$ cat config.mk
export PLATFORM = asap7
export DESIGN_NAME = serial_adder
export DESIGN_NICKNAME = d
export VERILOG_FILES = /design/src/rtl/serial_adder_pkg.sv /design/src/rtl/serial_adder_fa_cell.sv /design/src/rtl/serial_adder.sv
export SDC_FILE = /design/constraint.sdc
export NUM_CORES = 1
export LEC_CHECK = 0
export BUFFER_PORTS_ARGS = -buffer_cell BUFx2_ASAP7_75t_R
export CAP_MARGIN = 20
export CORE_ASPECT_RATIO = 0.9
export CORE_MARGIN = 0.75
export CORE_UTILIZATION = 60
export CORNER = BC
export DETAILED_ROUTE_END_ITERATION = 10
export PLACE_DENSITY = 0.89
export SLEW_MARGIN = 25
export SYNTH_ARGS = -nofsm -noshare
export SYNTH_HDL_FRONTEND = slang
export SYNTH_SLANG_ARGS = --single-unit
$ cat constraint.sdc
# times in ps, capacitances in fF
create_clock -name clk -period 290 [get_ports clk]
set_clock_uncertainty 10 [all_clocks]
set_input_delay 43.5 -clock clk [delete_from_list [all_inputs] [get_ports clk]]
set_output_delay 43.5 -clock clk [all_outputs]
set_load 2 [all_outputs]
$ cat src/rtl/serial_adder_pkg.sv
// Shared definitions for the bit-serial adder: FSM state encoding and the
// default operand width.
package serial_adder_pkg;

    localparam int DEFAULT_WIDTH = 8;

    typedef enum logic [1:0] {
        ST_IDLE  = 2'd0,
        ST_SHIFT = 2'd1,
        ST_DONE  = 2'd2
    } state_e;

endpackage

$ cat src/rtl/serial_adder_fa_cell.sv
// One-bit full adder built from two half adders and an OR; purely
// combinational and the only arithmetic in the serial adder.
module fa_cell (
    input  logic a,
    input  logic b,
    input  logic ci,
    output logic s,
    output logic co
);

    logic ha1_s_s;
    logic ha1_c_s;
    logic ha2_c_s;

    assign ha1_s_s = a ^ b;
    assign ha1_c_s = a & b;
    assign s       = ha1_s_s ^ ci;
    assign ha2_c_s = ha1_s_s & ci;
    assign co      = ha1_c_s | ha2_c_s;

endmodule

$ cat src/rtl/serial_adder.sv
// Bit-serial adder: sequences operand bits LSB-first through a single
// full-adder cell, with a carry flip-flop closing the loop between bits.
module serial_adder
    import serial_adder_pkg::*;
#(
    parameter int WIDTH = DEFAULT_WIDTH
) (
    input  logic             clk,
    input  logic             rst_n,
    input  logic             start,
    input  logic [WIDTH-1:0] a,
    input  logic [WIDTH-1:0] b,
    input  logic             cin,
    output logic             busy,
    output logic             done,
    output logic [WIDTH-1:0] sum,
    output logic             cout
);

    localparam int                CNT_W    = $clog2(WIDTH);
    localparam logic [CNT_W-1:0]  LAST_CNT = CNT_W'(WIDTH - 1);

    state_e             state_r;
    state_e             state_nxt_s;
    logic [WIDTH-1:0]   a_sh_r;
    logic [WIDTH-1:0]   b_sh_r;
    logic [WIDTH-1:0]   res_sh_r;
    logic [WIDTH-1:0]   res_sh_nxt_s;
    logic               carry_r;
    logic [CNT_W-1:0]   cnt_r;
    logic               busy_r;
    logic               done_r;
    logic [WIDTH-1:0]   sum_r;
    logic               cout_r;
    logic               load_s;
    logic               shift_s;
    logic               finish_s;
    logic               fa_s_s;
    logic               fa_co_s;

    fa_cell u_fa (
        .a  (a_sh_r[0]),
        .b  (b_sh_r[0]),
        .ci (carry_r),
        .s  (fa_s_s),
        .co (fa_co_s)
    );

    // Sum bits enter at the MSB so the LSB lands at bit 0 after WIDTH shifts.
    assign res_sh_nxt_s = (res_sh_r >> 1) | (WIDTH'(fa_s_s) << (WIDTH - 1));

    // Next-state and datapath control decode.
    always_comb begin
        state_nxt_s = state_r;
        load_s      = 1'b0;
        shift_s     = 1'b0;
        finish_s    = 1'b0;
        case (state_r)
            ST_IDLE: begin
                if (start) begin
                    load_s      = 1'b1;
                    state_nxt_s = ST_SHIFT;
                end else begin
                    state_nxt_s = ST_IDLE;
                end
            end
            ST_SHIFT: begin
                shift_s = 1'b1;
                if (cnt_r == LAST_CNT) begin
                    finish_s    = 1'b1;
                    state_nxt_s = ST_DONE;
                end else begin
                    state_nxt_s = ST_SHIFT;
                end
            end
            ST_DONE: begin
                if (start) begin
                    load_s      = 1'b1;
                    state_nxt_s = ST_SHIFT;
                end else begin
                    state_nxt_s = ST_IDLE;
                end
            end
            default: begin
                state_nxt_s = ST_IDLE;
            end
        endcase
    end

    // FSM state plus registered status flags derived from the next state.
    always_ff @(posedge clk or negedge rst_n) begin
        if (!rst_n) begin
            state_r <= ST_IDLE;
            busy_r  <= 1'b0;
            done_r  <= 1'b0;
        end else begin
            state_r <= state_nxt_s;
            busy_r  <= (state_nxt_s == ST_SHIFT);
            done_r  <= (state_nxt_s == ST_DONE);
        end
    end

    // Operand shift registers, carry loop, bit counter and partial result.
    always_ff @(posedge clk or negedge rst_n) begin
        if (!rst_n) begin
            a_sh_r   <= {WIDTH{1'b0}};
            b_sh_r   <= {WIDTH{1'b0}};
            res_sh_r <= {WIDTH{1'b0}};
            carry_r  <= 1'b0;
            cnt_r    <= {CNT_W{1'b0}};
        end else if (load_s) begin
            a_sh_r   <= a;
            b_sh_r   <= b;
            carry_r  <= cin;
            cnt_r    <= {CNT_W{1'b0}};
        end else if (shift_s) begin
            a_sh_r   <= a_sh_r >> 1;
            b_sh_r   <= b_sh_r >> 1;
            res_sh_r <= res_sh_nxt_s;
            carry_r  <= fa_co_s;
            cnt_r    <= cnt_r + CNT_W'(1);
        end else begin
            a_sh_r   <= a_sh_r;
            b_sh_r   <= b_sh_r;
            res_sh_r <= res_sh_r;
            carry_r  <= carry_r;
            cnt_r    <= cnt_r;
        end
    end

    // Result outputs update only on the edge that enters DONE.
    always_ff @(posedge clk or negedge rst_n) begin
        if (!rst_n) begin
            sum_r  <= {WIDTH{1'b0}};
            cout_r <= 1'b0;
        end else if (finish_s) begin
            sum_r  <= res_sh_nxt_s;
            cout_r <= fa_co_s;
        end else begin
            sum_r  <= sum_r;
            cout_r <= cout_r;
        end
    end

    assign busy = busy_r;
    assign done = done_r;
    assign sum  = sum_r;
    assign cout = cout_r;

endmodule

$ cat asap7_excerpts/config.mk
# Excerpt of asap7/config.mk
# A value set with ?= is a default, which the design's own settings replace.
export DONT_USE_CELLS          = *x1p*_ASAP7* *xp*_ASAP7*
export DONT_USE_CELLS          += SDF* ICG*
export IO_PLACER_H             ?= M4
export IO_PLACER_V             ?= M5
export PLACE_DENSITY ?= 0.60
export MIN_ROUTING_LAYER       ?= M2
export MIN_CLK_ROUTING_LAYER   ?= M4
export MAX_ROUTING_LAYER       ?= M7
$ cat asap7_excerpts/tech.lef
# Excerpt of asap7/lef/asap7_tech_1x_201209.lef
LAYER M2
  TYPE ROUTING ;
  DIRECTION HORIZONTAL ;
  WIDTH 0.018 ;
  PITCH 0.045 0.036 ;
END M2
LAYER M3
  TYPE ROUTING ;
  DIRECTION VERTICAL ;
  PITCH 0.036 ;
  WIDTH 0.018 ;
END M3
LAYER M4
  TYPE ROUTING ;
  DIRECTION HORIZONTAL ;
  PITCH 0.048 ;
  WIDTH 0.024 ;
END M4
LAYER M5
  TYPE ROUTING ;
  DIRECTION VERTICAL ;
  PITCH 0.048 ;
  WIDTH 0.024 ;
END M5
LAYER M6
  TYPE ROUTING ;
  DIRECTION HORIZONTAL ;
  PITCH 0.064 ;
  WIDTH 0.032 ;
END M6
LAYER M7
  TYPE ROUTING ;
  DIRECTION VERTICAL ;
  PITCH 0.064 ;
  WIDTH 0.032 ;
  TYPE ROUTING ;
  DIRECTION VERTICAL ;
END M7
# Excerpt of asap7/lef/asap7sc7p5t_28_R_1x_220121a.lef
SITE asap7sc7p5t
  CLASS CORE ;
  SIZE 0.054 BY 0.270 ;
END asap7sc7p5t
$ cat asap7_excerpts/setRC.tcl
# Excerpt of asap7/setRC.tcl
# Resistance in kohm and capacitance in fF, per um of wire. Final timing uses extracted values instead.
set_layer_rc -layer M2 -resistance 4.62311E-02 -capacitance 1.84542E-01
set_layer_rc -layer M3 -resistance 3.63251E-02 -capacitance 1.53955E-01
set_layer_rc -layer M4 -resistance 2.03083E-02 -capacitance 1.89434E-01
set_layer_rc -layer M5 -resistance 1.93005E-02 -capacitance 1.71593E-01
set_layer_rc -layer M6 -resistance 1.18619E-02 -capacitance 1.76146E-01
set_layer_rc -layer M7 -resistance 1.25311E-02 -capacitance 1.47030E-01
set_wire_rc -signal -resistance 3.23151E-02 -capacitance 1.73323E-01
set_wire_rc -clock -resistance 5.13971E-02 -capacitance 1.44549E-01
$ cat asap7_excerpts/cells.lib
/* Parts of the Liberty data used for synthesis and timing (excerpt, values as in the source). It
   holds, for a selection of cell families, the type with the most total area after synthesis of the
   first run. Some cells of the worst setup path after synthesis of the first run are included.
   Delay tables are given for some arcs of that path. Units and nominal conditions, the same in each
   file, are given once. Other cells, attributes and tables are omitted. */
/* asap7/lib/NLDM/asap7sc7p5t_AO_RVT_FF_nldm_211120.lib.gz */
library (asap7sc7p5t_AO_RVT_FF_nldm_211120) {
  delay_model : table_lookup;
  capacitive_load_unit (1,ff);
  leakage_power_unit : "1pW";
  time_unit : "1ps";
  voltage_unit : "1V";
  input_threshold_pct_fall : 50;
  input_threshold_pct_rise : 50;
  nom_temperature : 0;
  nom_voltage : 0.77;
  output_threshold_pct_fall : 50;
  output_threshold_pct_rise : 50;
  slew_lower_threshold_pct_fall : 10;
  slew_lower_threshold_pct_rise : 10;
  slew_upper_threshold_pct_fall : 90;
  slew_upper_threshold_pct_rise : 90;
  operating_conditions (PVT_0P77V_0C) {
    process : 1;
    temperature : 0;
    voltage : 0.77;
  }
  cell (AO31x2_ASAP7_75t_R) {
    area : 0.23328;
    leakage_power () {
      value : 141.733;
    }
    pin (Y) {
      direction : output;
      function : "(A1 * A2 * A3) + (B)";
    }
    pin (A1) {
      direction : input;
      capacitance : 1.23661;
    }
    pin (A2) {
      direction : input;
      capacitance : 1.15767;
    }
    pin (A3) {
      direction : input;
      capacitance : 1.1476;
    }
    pin (B) {
      direction : input;
      capacitance : 0.995971;
    }
  }
}
/* asap7/lib/NLDM/asap7sc7p5t_INVBUF_RVT_FF_nldm_220122.lib.gz */
library (asap7sc7p5t_INVBUF_RVT_FF_nldm_211120) {
  cell (INVx1_ASAP7_75t_R) {
    area : 0.04374;
    leakage_power () {
      value : 32.6162;
    }
    pin (Y) {
      direction : output;
      function : "!A";
    }
    pin (A) {
      direction : input;
      capacitance : 0.683716;
    }
  }
}
/* asap7/lib/NLDM/asap7sc7p5t_SIMPLE_RVT_FF_nldm_211120.lib.gz */
library (asap7sc7p5t_SIMPLE_RVT_FF_nldm_250407) {
  lu_table_template (delay_template_7x7) {
    variable_1 : input_net_transition;
    variable_2 : total_output_net_capacitance;
  }
  cell (AND3x1_ASAP7_75t_R) {
    area : 0.08748;
    cell_leakage_power : 64.4823;
    leakage_power () {
      value : 64.4823;
    }
    pin (Y) {
      direction : output;
      function : "(A * B * C)";
    }
    pin (A) {
      direction : input;
      capacitance : 0.653322;
    }
    pin (B) {
      direction : input;
      capacitance : 0.612447;
    }
    pin (C) {
      direction : input;
      capacitance : 0.645417;
    }
  }
  cell (OR3x1_ASAP7_75t_R) {
    area : 0.08748;
    pin (Y) {
      direction : output;
      function : "(A) + (B) + (C)";
      timing () {
        related_pin : "C";
        timing_sense : positive_unate;
        timing_type : combinational;
        cell_rise (delay_template_7x7) {
          index_1 ("5, 10, 20, 40, 80, 160, 320");
          index_2 ("0.72, 1.44, 2.88, 5.76, 11.52, 23.04, 46.08");
          values ( \
            "10.8984, 13.0172, 16.9539, 24.597, 39.7322, 69.8969, 130.182", \
            "12.4113, 14.5187, 18.4588, 26.1108, 41.2496, 71.4242, 131.708", \
            "14.7393, 16.8763, 20.8382, 28.5118, 43.6501, 73.8288, 134.117", \
            "17.8005, 19.9272, 23.8788, 31.6035, 46.7855, 76.967, 137.253", \
            "21.6084, 23.808, 27.7813, 35.4523, 50.6587, 80.9471, 141.223", \
            "25.9716, 28.3187, 32.3584, 40.0004, 55.161, 85.4312, 145.828", \
            "30.2897, 32.9938, 37.2937, 44.9949, 60.1858, 90.4715, 150.883" \
          );
        }
      }
    }
    pin (A) {
      direction : input;
      capacitance : 0.653695;
    }
    pin (B) {
      direction : input;
      capacitance : 0.613187;
    }
    pin (C) {
      direction : input;
      capacitance : 0.646268;
    }
  }
}
/* asap7/lib/NLDM/asap7sc7p5t_SEQ_RVT_FF_nldm_220123.lib */
library (asap7sc7p5t_SEQ_RVT_FF_nldm_220123) {
  lu_table_template (delay_template_7x7) {
    variable_1 : input_net_transition;
    variable_2 : total_output_net_capacitance;
  }
  cell (DFFASRHQNx1_ASAP7_75t_R) {
    area : 0.37908;
    leakage_power () {
      value : 190.671;
    }
    pin (QN) {
      direction : output;
      function : "IQN";
      timing () {
        related_pin : "CLK";
        timing_sense : non_unate;
        timing_type : rising_edge;
        cell_fall (delay_template_7x7) {
          index_1 ("5, 10, 20, 40, 80, 160, 320");
          index_2 ("0.72, 1.44, 2.88, 5.76, 11.52, 23.04, 46.08");
          values ( \
            "36.5224, 40.4407, 46.7566, 56.3899, 71.9257, 99.6584, 153.253", \
            "38.0546, 41.9779, 48.2945, 57.9249, 73.4601, 101.169, 154.744", \
            "40.8568, 44.7739, 51.0991, 60.73, 76.2625, 103.966, 157.508", \
            "45.0069, 48.9207, 55.2367, 64.8754, 80.4174, 108.155, 161.747", \
            "50.5199, 54.4289, 60.7485, 70.3828, 85.9414, 113.695, 167.257", \
            "57.7569, 61.6462, 67.9493, 77.5765, 93.1119, 120.851, 174.49", \
            "66.8251, 70.6945, 76.9778, 86.5942, 102.135, 129.85, 183.41" \
          );
        }
      }
    }
    pin (CLK) {
      direction : input;
      capacitance : 0.503152;
    }
    pin (D) {
      direction : input;
      capacitance : 0.623429;
    }
    pin (RESETN) {
      direction : input;
      capacitance : 0.802909;
    }
    pin (SETN) {
      direction : input;
      capacitance : 1.16446;
    }
    ff (IQN,IQNN) {
      clear : "!SETN";
      clocked_on : "CLK";
      next_state : "!D";
      preset : "!RESETN";
    }
  }
}
# [Use of the excerpt's cells after synthesis of the first run]
[synth_cell_usage] cell="DFFASRHQNx1" count=38 total_area_um2=14.405
[synth_cell_usage] cell="AO31x2" count=13 total_area_um2=3.033
[synth_cell_usage] cell="AND3x1" count=24 total_area_um2=2.100
[synth_cell_usage] cell="INVx1" count=31 total_area_um2=1.356
[synth_cell_usage] cell="OR3x1" count=15 total_area_um2=1.312
[synth_cell_usage] cell="other types (21)" count=72 total_area_um2=7.421
[synth_cell_usage] cell="all cells" count=193 total_area_um2=29.627

# [Cell delays on the worst setup path before layout of the first run]
# No wires, ideal clock.
[synth_path_start] kind="register to register" launch_clk_at_ps=0.0
[synth_path_arcs] cell="DFFASRHQNx1" pins="CLK->QN" edge_in_out="rise->fall" in_slew_ps=0.0 load_fF=5.85 arc_delay_ps=55.1
[synth_path_arcs] cell="INVx2" pins="A->Y" edge_in_out="fall->rise" in_slew_ps=40.9 load_fF=5.09 arc_delay_ps=19.9
[synth_path_arcs] cell="BUFx3" pins="A->Y" edge_in_out="rise->rise" in_slew_ps=24.5 load_fF=7.48 arc_delay_ps=22.8
[synth_path_arcs] cell="OR3x1" pins="C->Y" edge_in_out="rise->rise" in_slew_ps=18.3 load_fF=1.16 arc_delay_ps=15.6
[synth_path_arcs] cell="AO31x2" pins="A2->Y" edge_in_out="rise->rise" in_slew_ps=9.6 load_fF=0.62 arc_delay_ps=15.2
[synth_path_end] arrival_time_ps=128.6 required_time_ps=265.3 slack_ps=136.6

==> metrics.cfg, run 1 <==
[sta]
fin_crit_ps=224.2
timing.fmax_ghz=4.461
maxSlewHeadroom=0.6252
hold_viol_final=0
setup_viol=0
final.setup.tns_ps=0
grt_setup_unrepaired=false
whs_ps=8.736
tightest_slew_ps=119.9
slew_viol_final=0
period_share=0.7730

[grt]
grt_max_degree=39
grt_first_pass_wirelength_um=795
grt_pass1_vias=1749
grt-ovfl-total=0
grt_use_total=0.08720

[floorplan]
ios=31
start_util=0.6180
die-area_um2=72.73
die_x_um=8.907
num_rows=24
core_um2=47.94
die_h_um=8.166

[clock_tree]
cts_resized=0
root_buffer=BUFx2
cts_made_buffers=5
clk_pin_slew_ps=25
clk_latency_ps=38
clkSinkCount=38
clk_path_buf_depth=2
post-cts-setup-buffers=0
htree_num_levels=2
hold_buffers=0
cts_tree=built

[worst_setup_path]
crit_chain=INVx3 -> BUFx2
r2r-end=a_sh_r[7]
path_class=reg2out
worstSetupStartpointType=flip-flop
cp_max_fo=33
slowest_delay_ps=63
end_kind=primary output
reg2reg_from=busy
cp.arrival_ps=171
crit_required_ps=237
reg2reg_slack_ps=100
crit_path_top_delay_cell=DFFASRHQNx1
ff2ff_path_depth=3

[cells_and_area]
num-fill-cells=250
layout-drive-gt1-share=0.2323
area.growth.synth_to_final_pct=16.58
diodes=0
postLayoutCoreUtil=0.7205
layout_common_cells=38 x DFFASRHQNx1, 38 x TIEHIx1, 35 x BUFx2, 31 x INVx1, 24 x AND3x1
layout.nets=275
stdcell_area_um2=34.54

[synth]
syn_inst=193
synth.largest_area_cell=DFFASRHQNx1
synth_warnings=1
synth.distinct_cells=26
synth.cell_area_um2=29.63
ys_seq_area_frac=0.4862
synthTopCellsByArea=DFFASRHQNx1 49%, AO31x2 10%, AND3x1 7.1%, AOI21x1 6.3%, INVx1 4.6%
syn_avg_cell_area_um2=0.1535
ys.flop_type=DFFASRHQNx1
async_flop_share=1.000
synth_top_area_frac=0.4862
synth-seq-cells=38

[placed_design]
gp_congestion=0.5539
dpl-instance-area_um2=33.71
io_buffer_count=30
dp_hpwl_um=336.9

[route]
drtIter0Drc=72
wl_m2_um=180
viasPerCell=6.447
firstDrtPassIters=4
dr_wl_m4_um=43
drc_errors=0
vias=1947
drt-total-wl_um=477
wl_m3_um=231
avgRoutedWirePerCell_um=1.579
postRouteAntennaNets=0

[power_and_ir_drop]
p_total_uw=1083
peakVddDrop_mv=7.970
leakagePower_uw=0.01514
pwr_density_cell_nw_per_um2=31350

[hold_path]
worstHoldPathCells=2
worstHoldStart=b[7]
whs_endpoint=b_sh_r[7]
min_path_type=in2reg

[run]
maxCapViolCount=0

[outcome]
status=finished clean

[flip-flops by register name, indices dropped and copies added, names as in the netlist]
signal and flops:
busy 1, done 1, a_sh_r 8, res_sh_r 7
cout 1, carry_r 1, cnt_r 3, sum 8
b_sh_r 8
[worst max-delay path: cells and delay by family, from the launching register on]
kind	cells	cell delay, ps
flip-flops	1	63
buffers and inverters	2	64
[cell families after synthesis]
logic type | count (synthesis) | share of synthesized area
AND/OR/NAND/NOR | 54 | 0.1708
AO/OA/AOI/OAI | 51 | 0.2406
buffers and inverters | 48 | 0.09400
flip-flops | 38 | 0.4862
adder cells (fa/ha/maj) | 1 | 0.006890
other | 1 | 0.001476
[final cells by class]
type                    instances  area (µm²)  share of cell area
flip-flops and latches         38       14.41              0.4171
inverters                      33       1.487             0.04306
well taps                      48       1.400             0.04052
clock buffers                   7      0.8311             0.02406
repair buffers                 32       2.362             0.06838
tie cells                      38       1.662             0.04812
multi-input cells             106       12.39              0.3588
[per-layer routing]
layer / share of wire / track usage / up-vias
M1: - / - / 745
M2: 0.38 / 0.2101 / 1055
M3: 0.48 / 0.1593 / 118
M4: 0.090 / 0.02874 / 29
M5: 0.046 / 0.03320 / 0
M6: 0 / 0 / 0
M7: 0 / 0 / -
[through the flow]
step / setup WS, ps / cells
6_report: 65.82 / 302
5_1_grt: 58.72 / 302
4_1_cts: 68.38 / 302
3_5_place_dp: 98.41 / 295
3_3_place_gp: 100.4 / 295
2_1_floorplan: 136.6 / 230
[power breakdown]
part | switching [µW] | total (µW) | leakage, µW | internal, µW
logic | 284 | 539 | 0.00994 | 255
clock network | 63.6 | 133 | 0.000674 | 69.7
registers | 66.8 | 411 | 0.00453 | 344
total | 414 | 1080 | 0.0151 | 669
[worst max path at each step]
stage           from  slack [ps]   endpoint
3_3_place_gp   start         100  b_sh_r[7]
2_1_floorplan   done         137  a_sh_r[5]
6_report        busy          66       busy
5_1_grt         busy          59       busy
3_5_place_dp   start          98  b_sh_r[7]
4_1_cts         busy          68       busy
[Yosys cell counts, types with 2 or more instances]
| library cell | count |
|---|---|
| BUFx3 | 6 |
| INVx1 | 31 |
| AO221x1 | 3 |
| DFFASRHQNx1 | 38 |
| AO31x2 | 13 |
| BUFx2 | 7 |
| NAND2x2 | 2 |
| AND4x1 | 9 |
| AND3x1 | 24 |
| AO21x1 | 14 |
| AO32x1 | 2 |
| AOI21x1 | 16 |
| OR3x1 | 15 |
(Power assumes the default switching activity.)
==> inputs of run 2 (changes only) <==
ABC_AREA = 1   (was not set)
CORE_UTILIZATION = 52   (was 60)
PLACE_DENSITY = 0.82   (was 0.89)
clock period = 190 ps   (was 290 ps; I/O delays follow)
==> run 2 against run 1 <==
  * Critical path depth rose by 3
  * Synthesized cell count rose by 10%
  * Sequential share of layout area fell by 4.9 points
  * Register-to-register slack got worse by 86 ps
  * Worst hold slack got worse by 6.7 ps
  * Largest power group unchanged
  * Critical endpoint is now busy
  * Setup slack got worse by 52 ps
  * Combinational power rose by 70%
  * Global-route usage fell by 0.43 points
==> metrics.cfg, run 2 <==
[outcome]
status=finished clean

[clock_tree]
root_buffer=BUFx2
clk_path_buf_depth=2  ; unchanged
htree_num_levels=2  ; unchanged
clk_latency_ps=39  ; about the same
clk_pin_slew_ps=27  ; +2 ps
cts_tree=built
cts_made_buffers=5  ; unchanged
cts_resized=0  ; unchanged
clkSinkCount=38  ; unchanged

[synth]
synth-seq-cells=38  ; unchanged
syn_avg_cell_area_um2=0.1472  ; -4.1%
ys_seq_area_frac=0.4593  ; -0.02690
synth_top_area_frac=0.4593  ; -0.02690
synthTopCellsByArea=DFFASRHQNx1 46%, NAND3x1 11%, OAI21x1 8.2%, AOI21x1 6.7%, NOR2x1 5.6%
synth_warnings=1  ; unchanged
syn_inst=213  ; +10%
synth.distinct_cells=23  ; -12%
synth_commonest_cells=39 x INVx1, 38 x DFFASRHQNx1, 22 x OAI21x1, 21 x NAND3x1, 20 x NOR2x1
synth.cell_area_um2=31.36  ; +5.9%
ys.flop_type=DFFASRHQNx1
yosysMostFrequentCell=INVx1
async_flop_share=1.000  ; unchanged
synth.largest_area_cell=DFFASRHQNx1

[hold_path]
min_path_type=in2reg
whs_endpoint=a_sh_r[3]
worstHoldStart=a[3]
worstHoldPathCells=4  ; +2

[floorplan]
core_um2=59.44  ; +24%
die_h_um=8.867  ; +8.6%
ios=31  ; unchanged
num_rows=27  ; +13%
die-area_um2=85.89  ; +18%
start_util=0.5276  ; -0.09042
die_x_um=9.686  ; +8.7%

[grt]
grt_max_degree=39  ; unchanged
grt_pass1_vias=2097  ; +20%
grt_use_total=0.08287  ; -0.004326
grt-ovfl-total=0  ; unchanged
grt_first_pass_wirelength_um=904  ; +14%

[sta]
period_share=0.9278
setup_viol=0  ; unchanged
slew_viol_final=0  ; unchanged
hold_viol_final=0  ; unchanged
final.setup.tns_ps=0  ; unchanged
grt_setup_unrepaired=false
maxSlewHeadroom=0.6021  ; -0.02316
timing.fmax_ghz=5.673
fin_crit_ps=176.3
tightest_slew_ps=127.3  ; +7.410 ps

[route]
drtIter0Drc=18  ; -75%
viasPerCell=5.627  ; -13%
avgRoutedWirePerCell_um=1.395  ; -12%
vias=2037  ; +4.6%
postRouteAntennaNets=0  ; unchanged
firstDrtPassIters=2  ; -2
drc_errors=0  ; unchanged
drt-total-wl_um=505  ; +5.9%

[placed_design]
dpl-instance-area_um2=36.41  ; +8.0%
gp_congestion=0.5380  ; -2.9%
dp_hpwl_um=344.7  ; +2.3%
io_buffer_count=30  ; unchanged

[cells_and_area]
layout-drive-gt1-share=0.2532  ; +0.02096
layout.nets=328  ; +19%
stdcell_area_um2=39.13  ; +13%
layout_common_cells=60 x BUFx2, 39 x INVx1, 38 x DFFASRHQNx1, 38 x TIEHIx1, 22 x OAI21x1
area.growth.synth_to_final_pct=24.78
diodes=0  ; unchanged
mostFrequentLayoutCell=BUFx2
num-fill-cells=305  ; +22%

[worst_setup_path]
ff2ff_path_depth=5  ; +2
end_kind=flip-flop
slowest_delay_ps=64  ; about the same
crit_chain=INVx4 -> NAND2x2 -> BUFx6f -> NOR2x1 -> NOR2x1
crit_path_frequent_cell=NOR2x1
worstSetupStartpointType=flip-flop
critPathBufInv=2  ; unchanged
cp.arrival_ps=195  ; +24 ps
path_class=reg2reg
critical_path.top_delay_family=flip-flops
reg2reg_slack_ps=14  ; -86 ps
r2r-end=busy
crit_required_ps=209  ; -28 ps
cp_max_fo=30  ; -9.1%
crit_path_top_delay_cell=DFFASRHQNx1
reg2reg_from=busy

[power_and_ir_drop]
leakagePower_uw=0.01736  ; +15%
peakVddDrop_mv=8.349  ; +4.7%
pwr_density_cell_nw_per_um2=43130  ; +38%

[run]
maxCapViolCount=0  ; unchanged

run 2: what timing repair did:
item | in CTS | in global routing
hold buffers | 21 | 4
setup buffers | 0 | 0
endpoints found under the hold margin | 17 | 5
run 2: power breakdown:
part / internal (µW) / leakage, µW / switching (µW) / total [µW]
combinational: 327 / 0.0124 / 589 / 915
sequential: 476 / 0.00425 / 81.9 / 558
clock: 110 / 0.000723 / 104 / 214
run 2: cell families after synthesis:
group,after synthesis,synth area share
AO/OA/AOI/OAI,55,0.2004
adder cells (fa/ha/maj),1,0.006509
buffers and inverters,55,0.09995
flip-flops,38,0.4593
other,1,0.001395
AND/OR/NAND/NOR,63,0.2325
run 2: worst max-delay path by stage:
stage,from,endpoint,cells past startpoint
6_report,busy,busy,5
5_1_grt,carry_r,sum[7],5
4_1_cts,busy,busy,2
3_5_place_dp,busy,busy,5
3_3_place_gp,busy,cnt_r[1],4
2_1_floorplan,busy,a_sh_r[0],6
run 2: per-layer routing:
metal	up-vias	global-route usage	routed length, µm
M4	19	0.02565	40
M2	1118	0.1717	179
M5	0	0.02117	13
M7	-	0	0
M6	0	0	0
M1	813	-	-
M3	87	0.1826	272
run 2: layout make-up:
cell class / count / area [µm²] / area share
multi-input cells: 119 / 13.78 / 0.3521
flip-flops and latches: 38 / 14.41 / 0.3681
clock buffers: 7 / 0.8311 / 0.02124
tie cells: 38 / 1.662 / 0.04247
well taps: 54 / 1.575 / 0.04024
inverters: 42 / 1.925 / 0.04918
repair buffers: 63 / 4.884 / 0.1248
clock inverters: 1 / 0.07290 / 0.001863
run 2: per-stage QoR:
stage	hold WS, ps	setup slack (ps)	total power, µW	utilization	std cells
global route	0.04442	10.15	1757	0.6583	362
CTS	0.2945	16.93	1692	0.6534	358
finish	2.010	13.72	1688	0.6583	362
detailed placement	27.69	22.78	1472	0.6125	329
floorplan	1.597	27.15	1364	-	250
global placement	27.50	24.28	1458	0.6125	329
run 2: tightest hold or removal path: stages:
cell	delay [ps]
BUFx2	10
BUFx2	12
NOR2x1	8
OAI21x1	6
==> inputs of run 3 (changes only) <==
CORE_UTILIZATION = 40   (was 52)
PLACE_DENSITY = 0.68   (was 0.82)
==> run 3 against run 2 <==
  * Count of clock-buffer cells in the layout stayed put
  * First-iteration DRC count grew to 2.8 times the previous value
  * Design area is 1.8% higher
  * Die area is 25% higher
  * Final cell count is 3.6% higher
  * Clock power is 6% lower
  * Worst hold slack better by 0.68 ps
  * Sequential power hardly changed
  * Critical path depth stayed put
  * Critical path type unchanged
  * Critical endpoint is now b_sh_r[0]
==> metrics.cfg, run 3 (synthesis results as in run 2) <==
[outcome]
status=finished clean

[sta]
slew_viol_final=0  ; unchanged
timing.fmax_ghz=5.596  ; -1.4%
tightest_slew_ps=129.1  ; +1.714 ps
setup_viol=0  ; unchanged
setup_ws_ps=11.29  ; -2.424 ps
final.setup.tns_ps=0  ; unchanged
maxSlewHeadroom=0.5967  ; -0.005357
fin_crit_ps=178.7  ; +2.424 ps
grt_setup_unrepaired=false
period_share=0.9406  ; +0.01276
hold_viol_final=0  ; unchanged

[worst_setup_path]
crit_path_top_delay_cell=DFFASRHQNx1
crit_required_ps=206  ; -3 ps
end_kind=flip-flop
path_class=reg2reg
reg2reg_from=busy
crit_path_frequent_cell=NAND2x1
ff2ff_path_depth=5  ; unchanged
reg2reg_slack_ps=11  ; -2 ps
crit_chain=NAND2x2 -> INVx3 -> NOR2x2 -> NAND2x1 -> NAND2x1
r2r-end=b_sh_r[0]
slowest_delay_ps=65  ; about the same
cp.arrival_ps=194  ; about the same
cp_max_fo=10  ; -67%
worstSetupStartpointType=flip-flop

[placed_design]
placed_cells=339  ; +3.0%
dp_hpwl_um=363.3  ; +5.4%
dpl-instance-area_um2=36.93  ; +1.4%
pre_cts_ws_ps=16.94  ; -5.839 ps
gp_congestion=0.5719  ; +6.3%
io_buffer_count=30  ; unchanged

[clock_tree]
clk_path_buf_depth=2  ; unchanged
cts_made_buffers=5  ; unchanged
cts_resized=0  ; unchanged
clkSinkCount=38  ; unchanged
root_buffer=BUFx2
clk_pin_slew_ps=28  ; about the same
post-cts-setup-buffers=0  ; unchanged
htree_num_levels=2  ; unchanged
hold_buffers=25  ; +19%
clk_latency_ps=39  ; about the same
cts_tree=built

[cells_and_area]
mostFrequentLayoutCell=BUFx2
layout.nets=335  ; +2.1%
diodes=0  ; unchanged
num-fill-cells=414  ; +36%
postLayoutCoreUtil=0.5295  ; -0.1289
area.growth.synth_to_final_pct=27.01
stdcell_area_um2=39.83  ; +1.8%
layout-drive-gt1-share=0.2698  ; +0.01659
layout_common_cells=63 x BUFx2, 39 x INVx1, 38 x DFFASRHQNx1, 38 x TIEHIx1, 22 x OAI21x1
post_layout_nonfiller_instances=375  ; +3.6%

[floorplan]
ios=31  ; unchanged
die-area_um2=107.2  ; +25%
num_rows=30  ; +11%
die_x_um=10.83  ; +12%
core_um2=75.23  ; +27%
die_h_um=9.900  ; +12%
start_util=0.4169  ; -0.1107

[route]
drtIter0Drc=50  ; +32
drc_errors=0  ; unchanged
vias=2018  ; -0.93%
postRouteAntennaNets=0  ; unchanged
avgRoutedWirePerCell_um=1.357  ; -2.7%
viasPerCell=5.381  ; -4.4%
drt-total-wl_um=509  ; +0.79%
firstDrtPassIters=3  ; +1

[power_and_ir_drop]
peakVddDrop_mv=9.988  ; +20%
pwr_density_cell_nw_per_um2=42500  ; -1.5%
leakagePower_uw=0.01774  ; +2.2%

[grt]
grt_max_degree=39  ; unchanged
grt-ovfl-total=0  ; unchanged
grt_use_total=0.06341  ; -0.01946
grt_pass1_vias=2064  ; -1.6%
grt_first_pass_wirelength_um=898  ; -0.66%

[hold_path]
min_path_type=in2reg
worstHoldPathCells=4  ; unchanged
worstHoldStart=a[3]
whs_endpoint=a_sh_r[3]

[run]
maxCapViolCount=0  ; unchanged

run 3: changes by cell type in the layout (fill, tap and decap cells not counted), sizes merged:
cell	change
BUF	+7
run 3: how the worst max path moves through the flow:
stage,from,endpoint,slack (ps),cells past startpoint
finish,busy,b_sh_r[0],11,5
global route,busy,b_sh_r[0],5,5
CTS,busy,b_sh_r[0],11,5
detailed placement,busy,a_sh_r[0],17,5
global placement,busy,a_sh_r[0],19,5
floorplan,busy,a_sh_r[0],27,6
run 3: area by class of cell:
| class | count | area, µm² | share of cell area |
|---|---|---|---|
| sequential | 38 | 14.41 | 0.3616 |
| inverter | 42 | 1.925 | 0.04832 |
| tap | 60 | 1.750 | 0.04392 |
| clock inverter | 1 | 0.08748 | 0.002196 |
| timing repair buffer | 70 | 5.453 | 0.1369 |
| multi-input combinational | 119 | 13.78 | 0.3459 |
| tie | 38 | 1.662 | 0.04173 |
| clock buffer | 7 | 0.7727 | 0.01940 |
run 3: worst max-delay path, delay by kind of cell (launching register included):
kind,cells,cell delay [ps]
buf+inv,1,18
flops,1,65
simple gates,4,71
run 3: through the flow:
| step | hold WS (ps) | power, µW |
|---|---|---|
| 6_report | 2.686 | 1693 |
| 5_1_grt | 0.2027 | 1768 |
| 4_1_cts | 0.5217 | 1706 |
| 3_5_place_dp | 27.71 | 1495 |
| 3_3_place_gp | 27.44 | 1487 |
| 2_1_floorplan | 1.597 | 1364 |
run 3: power by group:
part	switching, µW	total, µW	internal [µW]
clock network	104	202	98.2
logic	590	933	343
registers	81.4	558	476
run 3: per-layer routing:
metal / global-route usage / routed length [µm] / up-vias
M5: 0.01919 / 13 / 0
M2: 0.1349 / 198 / 1084
M4: 0.01945 / 37 / 19
M1: - / - / 827
M7: 0 / 0 / -
M6: 0 / 0 / 0
M3: 0.1342 / 260 / 88
